File: config.mk
export PLATFORM = asap7
export DESIGN_NAME = iph_sweep_scheduler
export DESIGN_NICKNAME = d
export VERILOG_FILES = /design/src/rtl/iph_pkg.sv /design/src/rtl/iph_tag_pipe.sv /design/src/rtl/iph_sweep_scheduler.sv
export SDC_FILE = /design/constraint.sdc
export NUM_CORES = 1
export LEC_CHECK = 0
export BUFFER_PORTS_ARGS = -buffer_cell BUFx4_ASAP7_75t_R
export CORE_UTILIZATION = 45
export CORNER = BC
export DETAILED_ROUTE_END_ITERATION = 8
export PLACE_DENSITY = 0.68
export REMOVE_ABC_BUFFERS = 1
export SLEW_MARGIN = 15
export SYNTH_ARGS = -nofsm -noshare
export SYNTH_HDL_FRONTEND = slang
export SYNTH_SLANG_ARGS = --single-unit
File: constraint.sdc
# times in ps, capacitances in fF
create_clock -name clk -period 385 [get_ports clk]
set_input_delay 77 -clock clk [delete_from_list [all_inputs] [get_ports clk]]
set_output_delay 77 -clock clk [all_outputs]
set_load 5 [all_outputs]
File: src/rtl/iph_pkg.sv
// Shared constants and types for the Iph sweep scheduler.
package iph_pkg;

  localparam int unsigned SINGLE      = 32;
  localparam int unsigned LAT_DEFAULT = 19;

  localparam logic [SINGLE-1:0] FP_ZERO = '0;

  // Exponent field of an IEEE-754 single word.
  localparam int unsigned FP_EXP_MSB = 30;
  localparam int unsigned FP_EXP_LSB = 23;

  typedef enum logic [1:0] {
    StIdle,
    StIssue,
    StDrain,
    StFin
  } sched_state_e;

endpackage

File: src/rtl/iph_tag_pipe.sv
// LAT-deep shift register of {valid, tag} that tracks issues through the datapath.
// The head entry lines up with the datapath's done strobe. o_inflight reports valid
// entries behind the head, i.e. results that still have to retire after this cycle.
module iph_tag_pipe #(
  parameter int unsigned LAT = 19,
  parameter int unsigned TW  = 2
) (
  input  logic          clk,
  input  logic          rst,
  input  logic          i_vld,
  input  logic [TW-1:0] i_tag,
  output logic          o_head_vld,
  output logic [TW-1:0] o_head_tag,
  output logic          o_inflight
);

  // Every stage except the head.
  localparam logic [LAT-1:0] BodyMask = {LAT{1'b1}} >> 1;

  logic [LAT-1:0]         r_vld;
  logic [LAT-1:0][TW-1:0] r_tag;

  // Shift one stage per cycle; stage 0 takes the current issue.
  always_ff @(posedge clk or negedge rst) begin
    if (!rst) begin
      r_vld <= '0;
      r_tag <= '0;
    end else begin
      r_vld[0] <= i_vld;
      r_tag[0] <= i_tag;
      for (int i = 1; i < LAT; i++) begin
        r_vld[i] <= r_vld[i-1];
        r_tag[i] <= r_tag[i-1];
      end
    end
  end

  assign o_head_vld = r_vld[LAT-1];
  assign o_head_tag = r_tag[LAT-1];
  assign o_inflight = |(r_vld & BodyMask);

endmodule

File: src/rtl/iph_sweep_scheduler.sv
// Sequences one shared pipelined Iph datapath across N_CH PV channels.
// Optional feature macro: IPH_SCHED_CLAMP_EN (negative finite results written as +0.0).
module iph_sweep_scheduler
  import iph_pkg::*;
#(
  parameter int unsigned N_CH = 4,
  parameter int unsigned LAT  = LAT_DEFAULT,
  parameter int unsigned TW   = $clog2(N_CH)
) (
  input  logic                   clk,
  input  logic                   rst,
  input  logic                   start,
  input  logic [N_CH-1:0]        ch_en,
  input  logic [N_CH*SINGLE-1:0] S_all,
  input  logic [N_CH*SINGLE-1:0] T_all,
  output logic                   iss_vld,
  output logic [SINGLE-1:0]      iss_S,
  output logic [SINGLE-1:0]      iss_T,
  input  logic                   dp_done,
  input  logic [SINGLE-1:0]      dp_Iph,
  output logic [N_CH*SINGLE-1:0] Iph_all,
  output logic [N_CH-1:0]        Iph_vld,
  output logic                   busy,
  output logic                   sweep_done,
  output logic                   align_err
);

  sched_state_e r_state, w_state_nxt;

  logic [N_CH-1:0]        r_rem;       // enabled channels not yet issued
  logic [N_CH-1:0]        w_rem_nxt;
  logic [N_CH*SINGLE-1:0] r_s_sh, r_t_sh, r_iph;
  logic [N_CH-1:0]        r_iph_vld;
  logic [SINGLE-1:0]      r_iss_s, r_iss_t, w_sel_s, w_sel_t, w_wb;
  logic [TW-1:0]          w_ch, w_head_tag;
  logic                   w_snap, w_issue, w_head_vld, w_inflight;
  logic                   r_pend, r_align_err;

  // Lowest-index channel still waiting to issue.
  always_comb begin
    w_ch = '0;
    for (int k = N_CH - 1; k >= 0; k--) begin
      if (r_rem[k]) w_ch = TW'(k);
    end
  end

  assign w_rem_nxt = r_rem & (r_rem - N_CH'(1));
  assign w_sel_s   = r_s_sh[w_ch*SINGLE +: SINGLE];
  assign w_sel_t   = r_t_sh[w_ch*SINGLE +: SINGLE];

  // Next state, snapshot strobe and per-cycle strobes.
  always_comb begin
    w_state_nxt = r_state;
    w_snap      = 1'b0;
    w_issue     = 1'b0;
    sweep_done  = 1'b0;
    unique case (r_state)
      StIdle: begin
        if (start || r_pend) begin
          w_snap      = 1'b1;
          w_state_nxt = (ch_en == '0) ? StFin : StIssue;
        end
      end
      StIssue: begin
        w_issue = 1'b1;
        if (w_rem_nxt == '0) w_state_nxt = StDrain;
      end
      StDrain: begin
        // Only the head may still be valid; it retires on this edge.
        if (!w_inflight) w_state_nxt = StFin;
      end
      StFin: begin
        sweep_done = 1'b1;
        if (r_pend) begin
          w_snap      = 1'b1;
          w_state_nxt = (ch_en == '0) ? StFin : StIssue;
        end else begin
          w_state_nxt = StIdle;
        end
      end
      default: w_state_nxt = StIdle;
    endcase
  end

  // FSM state register.
  always_ff @(posedge clk or negedge rst) begin
    if (!rst) r_state <= StIdle;
    else      r_state <= w_state_nxt;
  end

  // Operand shadows, issue bookkeeping and one-deep pending start.
  always_ff @(posedge clk or negedge rst) begin
    if (!rst) begin
      r_rem   <= '0;
      r_s_sh  <= '0;
      r_t_sh  <= '0;
      r_iss_s <= '0;
      r_iss_t <= '0;
      r_pend  <= 1'b0;
    end else begin
      if (w_snap) begin
        r_rem  <= ch_en;
        r_s_sh <= S_all;
        r_t_sh <= T_all;
      end else if (w_issue) begin
        r_rem <= w_rem_nxt;
      end
      if (w_issue) begin
        r_iss_s <= w_sel_s;
        r_iss_t <= w_sel_t;
      end
      // Consuming the pending flag drops any start arriving in the same cycle.
      if (w_snap)                         r_pend <= 1'b0;
      else if (start && r_state != StIdle) r_pend <= 1'b1;
    end
  end

  iph_tag_pipe #(
    .LAT(LAT),
    .TW (TW)
  ) u_tag_pipe (
    .clk       (clk),
    .rst       (rst),
    .i_vld     (w_issue),
    .i_tag     (w_ch),
    .o_head_vld(w_head_vld),
    .o_head_tag(w_head_tag),
    .o_inflight(w_inflight)
  );

  // Value written back for the head entry.
  always_comb begin
    w_wb = dp_Iph;
`ifdef IPH_SCHED_CLAMP_EN
    if (dp_Iph[SINGLE-1] && (dp_Iph[FP_EXP_MSB:FP_EXP_LSB] != '1)) w_wb = FP_ZERO;
`endif
  end

  // Result writeback by tag, independent of FSM state; alignment monitor.
  always_ff @(posedge clk or negedge rst) begin
    if (!rst) begin
      r_iph       <= '0;
      r_iph_vld   <= '0;
      r_align_err <= 1'b0;
    end else begin
      if (w_snap) r_iph_vld <= '0;
      if (w_head_vld) begin
        r_iph[w_head_tag*SINGLE +: SINGLE] <= w_wb;
        r_iph_vld[w_head_tag]              <= 1'b1;
      end
      if (dp_done != w_head_vld) r_align_err <= 1'b1;
    end
  end

  assign iss_vld   = w_issue;
  assign iss_S     = w_issue ? w_sel_s : r_iss_s;
  assign iss_T     = w_issue ? w_sel_t : r_iss_t;
  assign Iph_all   = r_iph;
  assign Iph_vld   = r_iph_vld;
  assign busy      = (r_state != StIdle);
  assign align_err = r_align_err;

endmodule

==> metrics, run 1 <==
status=complete, but fails checks; failing checks=setup timing; wire per inst=2.60 um; Synth cell types=29; Worst-Skew Late Latency=77 ps; vias in the first global route=21600; Ports=496; GP Congestion=0.564; Fin Setup TNS=-541 ps; CTS Buf Count=27; dominant synthesized flop cell=DFFASRHQNx1; Filler cells=3687; fin util=57.7%; Sw Share=40.1%; Mapped Cells=2079; Hold Crit Class=in2reg; Worst path slowest cell=DFFASRHQNx1; Area Overhead vs Synth=27.0%; HPWL after detailed placement=6.01 mm; Cell Chain, Critical Path=BUFx3 > INVx2 > BUFx10 > OA21x2 > OA21x2 > AOI221x1 > BUFx3 > BUFx5; pwr dens=28300 nW/um^2; Tcrit/Tclk final=106%; DRC Markers=0; final setup fails=37; Worst setup EP type=output port; share of layout cells above drive strength 1=26.2%; top cells by area, synth=DFFASRHQNx1, AO21x1, NOR2x1, OA21x2, AOI221x1; Syn. warnings=1; Hold Vio Cnt, Final=0; GRT Total Usage=11.7%; fmax=2.45 GHz; Final Slew Violations=0; grt ovf=0; vias=23700; clock share of power=12.4%; Setup WS pre-CTS=58.0 ps; register area=196 sq um; CTS tree=done; largest net degree at the start of global routing=90; DRT Pass-1 Iters=4; combinational cell fraction of total power=53.4%; Starting Density=45.4%; Slew headroom=8.96%; row count=100; Worst Path Required=308 ps; Placed Cells incl. Taps=3237; Finished Layout Cells=3314; post-synth design cell area=332 sq um; first-pass GRT wire length=12.8 mm; Worst Hold End=r_s_sh[107]; dpl cell area=407 sq um; area leader, netlist=DFFASRHQNx1; worst r2r path cells=7; vias per cell=7.16; reg2reg setup slack=85 ps; share of the synthesized area in the top cell type=59.0%; Die Wd=29.2 um; Cells on Worst Hold Path=2; hold_sp=S_all[107]; final net count=3338; worst slew pin tran=291 ps; register bit total from synthesis=517; final instance area=422 sq um; routed wl M3=3.80 mm; reg-to-reg endpoint=r_s_sh[9]; final setup margin=-23.2 ps; crit path DAT=331 ps; P_int=7160 uW; worst-case vdd ir drop=11.5 mV; Worst-path clk slew=16 ps; Leak=0.191 uW; full die area=851 sq um; clock sinks=517; Worst Setup Start Kind=flip-flop; syn avg cell area=0.160 sq um; Async SR Flop Fraction=100%; Crit Path Class=reg2out; most frequent cells in the layout=DFFASRHQNx1, TIEHIx1, BUFx4; maximum capacitance violations=0; Root Driver=BUFx8; CP peak stage delay=46 ps; PortBufs=495; Core ar.=732 sq um; M2 wire length=3.02 mm; initial DRC count=761; Die Y=29.2 um; sequential share of power=34.3%; drt total wl=8.62 mm; Routed Antenna Nets=0; switching pwr=4790 uW; WL M4=1.42 mm; worst-case clock buffer depth=3; antenna fix cells=0; reg2reg start=r_state[1]; unrepaired setup endpoints after global routing=true; Worst Path Max Fanout=57; Multi-input gate area=116 sq um; sequential-to-total area share from yosys stat=59.0%; final worst path period need=408 ps; Setup Skew=9.51 ps; H-tree depth=1
critical path, delay by kind of cell (launching register included):
family                 cells  cell delay, ps
AO/OA/AOI/OAI              3              62
buffers and inverters      5              92
flip-flops                 1              46
sequential cells by signal, summed over array words and instances (netlist names):
signal	count
u_tag_pipe.o_head_tag	2
Iph_vld	4
align_err	1
r_pend	1
u_tag_pipe.r_tag	36
r_t_sh	128
r_state	2
u_tag_pipe.r_vld	19
r_s_sh	128
Iph_all	128
r_rem	4
r_iss_t	32
r_iss_s	32
layer usage:
metal | part of all wire [%] | GRT usage [%] | vias up
M4 | 16 | 5.48 | 285
M6 | 0.23 | 0.0863 | 0
M7 | 0 | 0 | -
M5 | 4.3 | 3.26 | 10
M2 | 35 | 28.3 | 13200
M3 | 44 | 21.1 | 1947
M1 | - | - | 8260
synth_stat cells, types with 3 or more instances:
cell type	n
BUFx3	29
INVx1	203
NAND2x1	4
OA21x2	134
AND2x2	33
NOR2x1	351
AOI221x1	64
AO21x1	460
DFFASRHQNx1	517
AND3x1	137
BUFx2	114
BUFx4f	9
AND4x1	3
kinds of logic after synthesis:
| group | share of synthesized area, % |
|---|---|
| fa+ha+maj | 0.0395 |
| buf+inv | 6.36 |
| simple gates | 14.2 |
| other cells | 0.0132 |
| compound gates | 20.4 |
| flops | 59.0 |
| xor+xnor | 0.0482 |
power groups by stage:
stage / sequential [uW] / combinational [uW] / clock [uW]
global route: 4140 / 6610 / 1550
floorplan: 3870 / 4610 / 0
global placement: 4130 / 6140 / 0
finish: 4090 / 6370 / 1480
detailed placement: 4140 / 6170 / 0
CTS: 4090 / 6240 / 1490
worst max-delay path by stage:
| stage | start | endpoint | slack (ps) | cells past startpoint |
|---|---|---|---|---|
| 5_1_grt | r_rem[0] | iss_S[23] | -28 | 8 |
| 3_5_place_dp | r_rem[0] | iss_T[23] | 58 | 6 |
| 6_report | r_rem[0] | iss_S[23] | -23 | 8 |
| 2_1_floorplan | start | r_rem[1] | -1027 | 3 |
| 3_3_place_gp | r_rem[1] | iss_T[11] | 69 | 7 |
| 4_1_cts | r_rem[1] | iss_S[22] | 2 | 6 |
stage by stage:
stage               power (uW)  hold WS, ps
global route             12300         9.89
detailed placement       10300         31.1
finish                   11900         15.0
floorplan                 8480         30.8
CTS                      11800         10.3
global placement         10300         30.9
what timing repair did:
| action | 4_1_cts | 5_1_grt |
|---|---|---|
| pin swaps | 6 | 26 |
| gates cloned | 0 | 4 |
| setup buffers | 9 | 11 |
| hold buffers | 3 | 0 |
| endpoints found under the setup margin | 61 | 64 |
| gates resized for setup | 9 | 39 |
| endpoints found under the hold margin | 2 | 0 |
final cells by class:
type	count	share of cell area, %
flip-flops and latches	517	46.4
multi-input cells	1203	27.4
repair buffers	572	14.3
tie cells	517	5.36
clock buffers	34	2.23
inverters	204	2.12
well taps	251	1.73
clock inverters	16	0.487
No activity file was read; power rests on OpenSTA's default activity.
==> run 2, diff against run 1 <==
--- a/config.mk
+++ b/config.mk
@@ -5,6 +5,7 @@
 export SDC_FILE = /design/constraint.sdc
 export NUM_CORES = 1
 export LEC_CHECK = 0
+export ABC_AREA = 1
 export BUFFER_PORTS_ARGS = -buffer_cell BUFx4_ASAP7_75t_R
 export CORE_UTILIZATION = 45
 export CORNER = BC
==> run 2 against run 1 <==
Non-clock buffer count is 8 higher. Largest cell class unchanged. The flow now finishes without violations. First-iteration DRC count fell by 17%. Routed wire length down 6.6%. Sequential cell count unchanged. Count of clock-buffer cells in the layout up 4. Final area up 3.4%. Critical endpoint is now iss_S[31].
==> metrics, run 2 <==
share of the synthesized area in the top cell type=57.0% (-2.0 points); vias=23400 (-1.3%); syn avg cell area=0.155 sq um (-3.1%); Syn. warnings=1 (unchanged); fmax=2.65 GHz (+8.2%); post-synth design cell area=344 sq um (+3.5%); Worst path slowest cell=DFFASRHQNx1; row count=102 (+2.0%); unrepaired setup endpoints after global routing=true; Hold Vio Cnt, Final=0 (unchanged); final worst path period need=377 ps (-30.8 ps); Worst setup EP type=output port; reg2reg start=r_state[0]; Final Slew Violations=0 (unchanged); area leader, netlist=DFFASRHQNx1; register area=196 sq um (unchanged); CP peak stage delay=43 ps (-3 ps); maximum capacitance violations=0 (unchanged); DRT Pass-1 Iters=4 (unchanged); Worst-Skew Late Latency=77 ps (about the same); routed wl M3=3.63 mm (-4.3%); Root Driver=BUFx8; DRC Markers=0 (unchanged); Routed Antenna Nets=0 (unchanged); WL M4=1.11 mm (-22%); Async SR Flop Fraction=100% (unchanged); first-pass GRT wire length=12.4 mm (-3.3%); Post-synth top cells=NOR2x1, DFFASRHQNx1, AO21x1, INVx1, AOI21x1; Synth cell types=23 (-21%); clock sinks=517 (unchanged); top cells by area, synth=DFFASRHQNx1, NOR2x1, AO21x1, AOI21x1, INVx1; Hold Crit Class=in2async; Worst Setup Start Kind=flip-flop; Worst Path Max Fanout=25 (-56%); Leak=0.196 uW (+2.4%); Crit Path Class=reg2out; CTS tree=done; combinational cell fraction of total power=55.5% (+2.1 points); Tcrit/Tclk final=98.0% (-8.0 points); wire per inst=2.31 um (-11%); final setup fails=0 (-100%); register bit total from synthesis=517 (unchanged); Mapped Cells=2220 (+6.8%); Core ar.=760 sq um (+3.8%); vias in the first global route=21500 (-0.91%); Multi-input gate area=127 sq um (+9.8%); pwr dens=29400 nW/um^2 (+3.9%); worst-case vdd ir drop=9.64 mV (-16%); status=completed; sequential-to-total area share from yosys stat=57.0% (-2.0 points); H-tree depth=1 (unchanged); Area Overhead vs Synth=26.9% (about the same); Sw Share=42.9% (+2.8 points); CTS Buf Count=28 (+3.7%); Worst Path Required=308 ps (about the same); drt total wl=8.05 mm (-6.6%); GP Congestion=0.562 (-0.43%); M2 wire length=3.05 mm (+1.1%); full die area=879 sq um (+3.2%); crit path DAT=300 ps (-31 ps); HPWL after detailed placement=5.86 mm (-2.5%); commonest non-fill, non-tap cell in the layout=NOR2x1; worst-case clock buffer depth=3 (unchanged); most frequent cells in the layout=NOR2x1, DFFASRHQNx1, TIEHIx1; final instance area=437 sq um (+3.4%); dpl cell area=420 sq um (+3.2%); worst slew pin tran=222 ps (-68.9 ps); largest net degree at the start of global routing=112 (+24%); Die Wd=29.6 um (+1.6%); Slew headroom=30.5% (+22 points); Die Y=29.6 um (+1.6%); switching pwr=5510 uW (+15%); vias per cell=6.72 (-6.1%); Cell Chain, Critical Path=BUFx3 > NAND2x1 > AO21x2 > BUFx6f > AOI21x1 > AOI21x1 > AOI21x1 > BUFx4; Worst-path clk slew=13 ps (-3 ps); dominant synthesized flop cell=DFFASRHQNx1; cell mode on critical path=AOI21x1; Filler cells=3904 (+5.9%); worst setup path start=r_rem[0]; GRT Total Usage=10.8% (-0.85 points); PortBufs=495 (unchanged); top-count cell post-synth=NOR2x1; initial DRC count=631 (-17%); sequential share of power=32.8% (-1.5 points); P_int=7330 uW (+2.3%); grt ovf=0 (unchanged); final net count=3500 (+4.9%); Starting Density=45.3% (-0.15 points); clock share of power=11.7% (-0.7 points); Ports=496 (unchanged); reg2reg setup slack=94 ps (+8 ps); fin util=57.4% (-0.22 points); antenna fix cells=0 (unchanged); share of layout cells above drive strength 1=22.4% (-3.8 points); Setup Skew=8.95 ps (-0.566 ps)
## run 2: cell count changes after synthesis, moves of 10 or more
cell	before	now
OA21x2	134	2
OAI21x1	1	68
AND3x1	137	8
BUFx2	114	78
AOI221x1	64	0
NOR2x1	351	522
BUFx3	29	42
AOI21x1	1	196
AND2x2	33	70
NAND2x1	4	81
AO21x1	460	398
BUFx4f	9	19
## run 2: worst max-delay path: cells and delay by family, from the launching register on
| family | cells | cell delay [ps] |
|---|---|---|
| flops | 1 | 43 |
| simple gates | 1 | 10 |
| buf+inv | 3 | 67 |
| compound gates | 4 | 77 |
## run 2: cell type report
type                       instances  area share [%]
clock inverter                    14           0.381
inverter                         205            2.08
timing repair inverter             1          0.0134
tap                              256            1.71
timing repair buffer             580            14.3
tie                              517            5.18
multi-input combinational       1354            29.1
sequential                       517            44.9
clock buffer                      38            2.36
## run 2: metal layers
metal | vias up | share of wire [%] | track usage (%)
M7 | - | 0 | 0
M6 | 0 | 0 | 0
M4 | 254 | 14 | 4.25
M1 | 8459 | - | -
M5 | 2 | 3.3 | 2.14
M2 | 13000 | 38 | 27.1
M3 | 1650 | 45 | 20.1
## run 2: logic make-up after synthesis
logic type / synth area share, %
buffers and inverters: 6.18
AND/OR/NAND/NOR: 17.6
other: 0.0127
adder cells (fa/ha/maj): 0.0381
flip-flops: 57.0
AO/OA/AOI/OAI: 19.2
## run 2: per-stage QoR
step | total power (uW) | hold slack, ps | cells | setup TNS, ps | setup WS (ps)
floorplan | 9660 | 30.8 | 2593 | -246524 | -1084
global placement | 11100 | 30.9 | 3403 | 0 | 66.9
detailed placement | 11100 | 31.3 | 3403 | 0 | 62.9
CTS | 12800 | 0.679 | 3465 | 0 | 0.464
global route | 13300 | 7.74 | 3482 | -3.02 | -1.21
finish | 12800 | 10.9 | 3482 | 0 | 7.60
## run 2: path summary, 6_finish.rpt
| check | end | cells past startpoint |
|---|---|---|
| max in group asynchronous | r_iss_t[20] | 3 |
| setup / recovery | iss_S[31] | 8 |
| hold reg to reg | u_tag_pipe.r_tag[13] | 1 |
| setup reg to reg | r_s_sh[127] | 7 |
| hold / removal | Iph_all[26] | 2 |
| min in group clk | r_s_sh[73] | 2 |
## run 2: power groups by stage
| stage | Clock (uW) | Sequential [uW] | Combinational (uW) |
|---|---|---|---|
| global placement | 0 | 4250 | 6820 |
| global route | 1580 | 4260 | 7420 |
| floorplan | 0 | 4150 | 5500 |
| detailed placement | 0 | 4260 | 6870 |
| CTS | 1530 | 4210 | 7010 |
| finish | 1510 | 4210 | 7120 |
## run 2: timing repair
action                                  4_1_cts  5_1_grt
gates cloned                                  7        1
hold endpoints to repair                      0        2
hold buffers                                  0        1
setup buffers                                 3       15
pin swaps                                     0        7
gates resized for setup                      36       30
endpoints found under the setup margin       64       60
==> run 3, diff against run 2 <==
--- a/config.mk
+++ b/config.mk
@@ -5,7 +5,6 @@
 export SDC_FILE = /design/constraint.sdc
 export NUM_CORES = 1
 export LEC_CHECK = 0
-export ABC_AREA = 1
 export BUFFER_PORTS_ARGS = -buffer_cell BUFx4_ASAP7_75t_R
 export CORE_UTILIZATION = 45
 export CORNER = BC
==> constraint.sdc (replaced) <==
# times in ps, capacitances in fF
create_clock -name clk -period 425 [get_ports clk]
set_input_delay 85 -clock clk [delete_from_list [all_inputs] [get_ports clk]]
set_output_delay 85 -clock clk [all_outputs]
set_load 5 [all_outputs]
==> run 3 against run 2 <==
Critical path type unchanged. Non-clock buffer count decreased by 27. Routed wire length grew 5.9%. Power is 16% lower. Sequential cell count unchanged.
==> metrics, run 3 (synthesis results as in run 1) <==
status=completed; Leak=0.189 uW (-3.7%); row count=100 (-2.0%); worst-case clock buffer depth=3 (unchanged); Ports=496 (unchanged); Multi-input gate area=116 sq um (-8.9%); reg-to-reg endpoint=r_t_sh[39]; Slew headroom=25.0% (-5.5 points); maximum capacitance violations=0 (unchanged); final setup fails=0 (unchanged); unrepaired setup endpoints after global routing=true; Sw Share=39.9% (-3.0 points); cell mode on critical path=BUFx4; worst-case vdd ir drop=9.76 mV (+1.3%); Die Y=29.2 um (-1.6%); P_int=6460 uW (-12%); Worst setup EP type=output port; Worst Path Required=340 ps (+32 ps); Worst Setup Start Kind=flip-flop; Worst-path clk slew=15 ps (+2 ps); share of layout cells above drive strength 1=25.7% (+3.3 points); Filler cells=3669 (-6.0%); Setup Skew=9.00 ps (+0.0523 ps); Worst path slowest cell=DFFASRHQNx1; GRT Total Usage=11.6% (+0.75 points); CP peak stage delay=50 ps (+7 ps); grt ovf=0 (unchanged); CP Buf/Inv Count=2 (-1); PortBufs=495 (unchanged); DRT Pass-1 Iters=5 (+1); crit-path leading delay family=buffers and inverters; Pwr Total=10700 uW (-16%); Die Wd=29.2 um (-1.6%); WP depth=5 (-3); HPWL after detailed placement=5.91 mm (+0.80%); final worst path period need=419 ps; Fin Setup TNS=0 ps (unchanged); Core ar.=732 sq um (-3.7%); most frequent cells in the layout=DFFASRHQNx1, TIEHIx1, BUFx4; clock sinks=517 (unchanged); switching pwr=4290 uW (-22%); largest net degree at the start of global routing=134 (+20%); Hold Crit Class=in2async; wire per inst=2.59 um (+12%); GP Congestion=0.564 (+0.34%); Final Slew Violations=0 (unchanged); H-tree depth=1 (unchanged); crit path DAT=334 ps (+34 ps); drt total wl=8.53 mm (+5.9%); vias in the first global route=21300 (-0.74%); vias=23600 (+0.84%); Hold Vio Cnt, Final=0 (unchanged); sequential share of power=34.5% (+1.7 points); Tcrit/Tclk final=98.7%; reg2reg setup slack=132 ps (+39 ps); Cell Chain, Critical Path=BUFx4 > AND3x1 > OA21x2 > AOI221x1 > BUFx4; worst slew pin tran=240 ps (+17.5 ps); Worst Path Max Fanout=70 (+180%); pwr dens=25600 nW/um^2 (-13%); vias per cell=7.16 (+6.6%); Root Driver=BUFx8; DRC Markers=0 (unchanged); Routed Antenna Nets=0 (unchanged); fmax=2.38 GHz; clock share of power=12.7% (+1.0 points); final net count=3320 (-5.1%); worst r2r path cells=8 (+1); reg2reg start=r_state[1]; crit path capture=iss_T[22]; first-pass GRT wire length=12.7 mm (+2.5%); antenna fix cells=0 (unchanged); worst setup path start=r_rem[0]; CTS Buf Count=27 (-3.6%); CTS tree=done; Crit Path Class=reg2out; initial DRC count=620 (-1.7%); combinational cell fraction of total power=52.8% (-2.7 points); Worst-Skew Late Latency=78 ps (about the same); Area Overhead vs Synth=26.0%; Starting Density=45.4% (+0.15 points); full die area=851 sq um (-3.1%); register area=196 sq um (unchanged)
-- run 3: changes by cell type in the layout (fill, tap and decap cells not counted), moves of 9 or more --
cell / delta
AND2x2: -37
AND3x1: +130
AO21x1: +62
AOI21x1: -195
AOI221x1: +64
BUFx12f: -10
BUFx4: +16
BUFx4f: -17
BUFx6f: -9
NAND2x1: -79
NOR2x1: -169
OA21x2: +132
OAI21x1: -67
-- run 3: layer usage --
metal / routed length [um] / GRT usage, %
M2: 3060 / 29.1
M3: 3830 / 21.1
M4: 1310 / 4.64
M5: 311 / 2.68
M6: 6 / 0.0719
M7: 0 / 0
-- run 3: power groups by stage --
| stage | clock network [uW] | logic (uW) | registers (uW) |
|---|---|---|---|
| CTS | 1380 | 5600 | 3720 |
| detailed placement | 0 | 5580 | 3760 |
| global route | 1430 | 5880 | 3760 |
| finish | 1360 | 5670 | 3710 |
| global placement | 0 | 5540 | 3750 |
| floorplan | 0 | 4390 | 3620 |
-- run 3: final cells by class --
class	instances	share of cell area, %
Timing Repair Buffer	553	13.6
Tap cell	251	1.75
Sequential cell	517	46.8
Inverter	204	2.14
Clock buffer	38	2.47
Tie cell	517	5.40
Multi-Input combinational cell	1204	27.6
Clock inverter	11	0.258
-- run 3: worst min-delay path by stage --
stage	from	endpoint	slack, ps	cells after the start
global route	rst	r_s_sh[73]	11	2
finish	rst	r_s_sh[73]	15	2
floorplan	u_tag_pipe.r_tag[34]	u_tag_pipe.o_head_tag[0]	31	1
detailed placement	u_tag_pipe.r_tag[21]	u_tag_pipe.r_tag[23]	31	1
CTS	rst	r_s_sh[105]	2	1
global placement	u_tag_pipe.r_tag[4]	u_tag_pipe.r_tag[6]	31	1
-- run 3: stage by stage --
step,setup slack (ps),instances,utilization [%],hold slack [ps],cell area (sq um)
after floorplan,-995,2441,-,30.8,343
after global placement,77.1,3231,55.4,31.2,406
after detailed placement,78.7,3231,55.4,31.2,406
after CTS,2.49,3280,57.0,1.73,417
after global routing,-0.143,3295,57.2,10.5,419
final,5.61,3295,57.2,15.2,419
-- run 3: repair_timing --
action | CTS | global route
hold endpoints to repair | 0 | 3
endpoints found under the setup margin | 25 | 55
setup buffers | 0 | 12
cloned | 0 | 1
gates resized for setup | 2 | 8
hold buffers | 0 | 1
pin swaps | 0 | 16
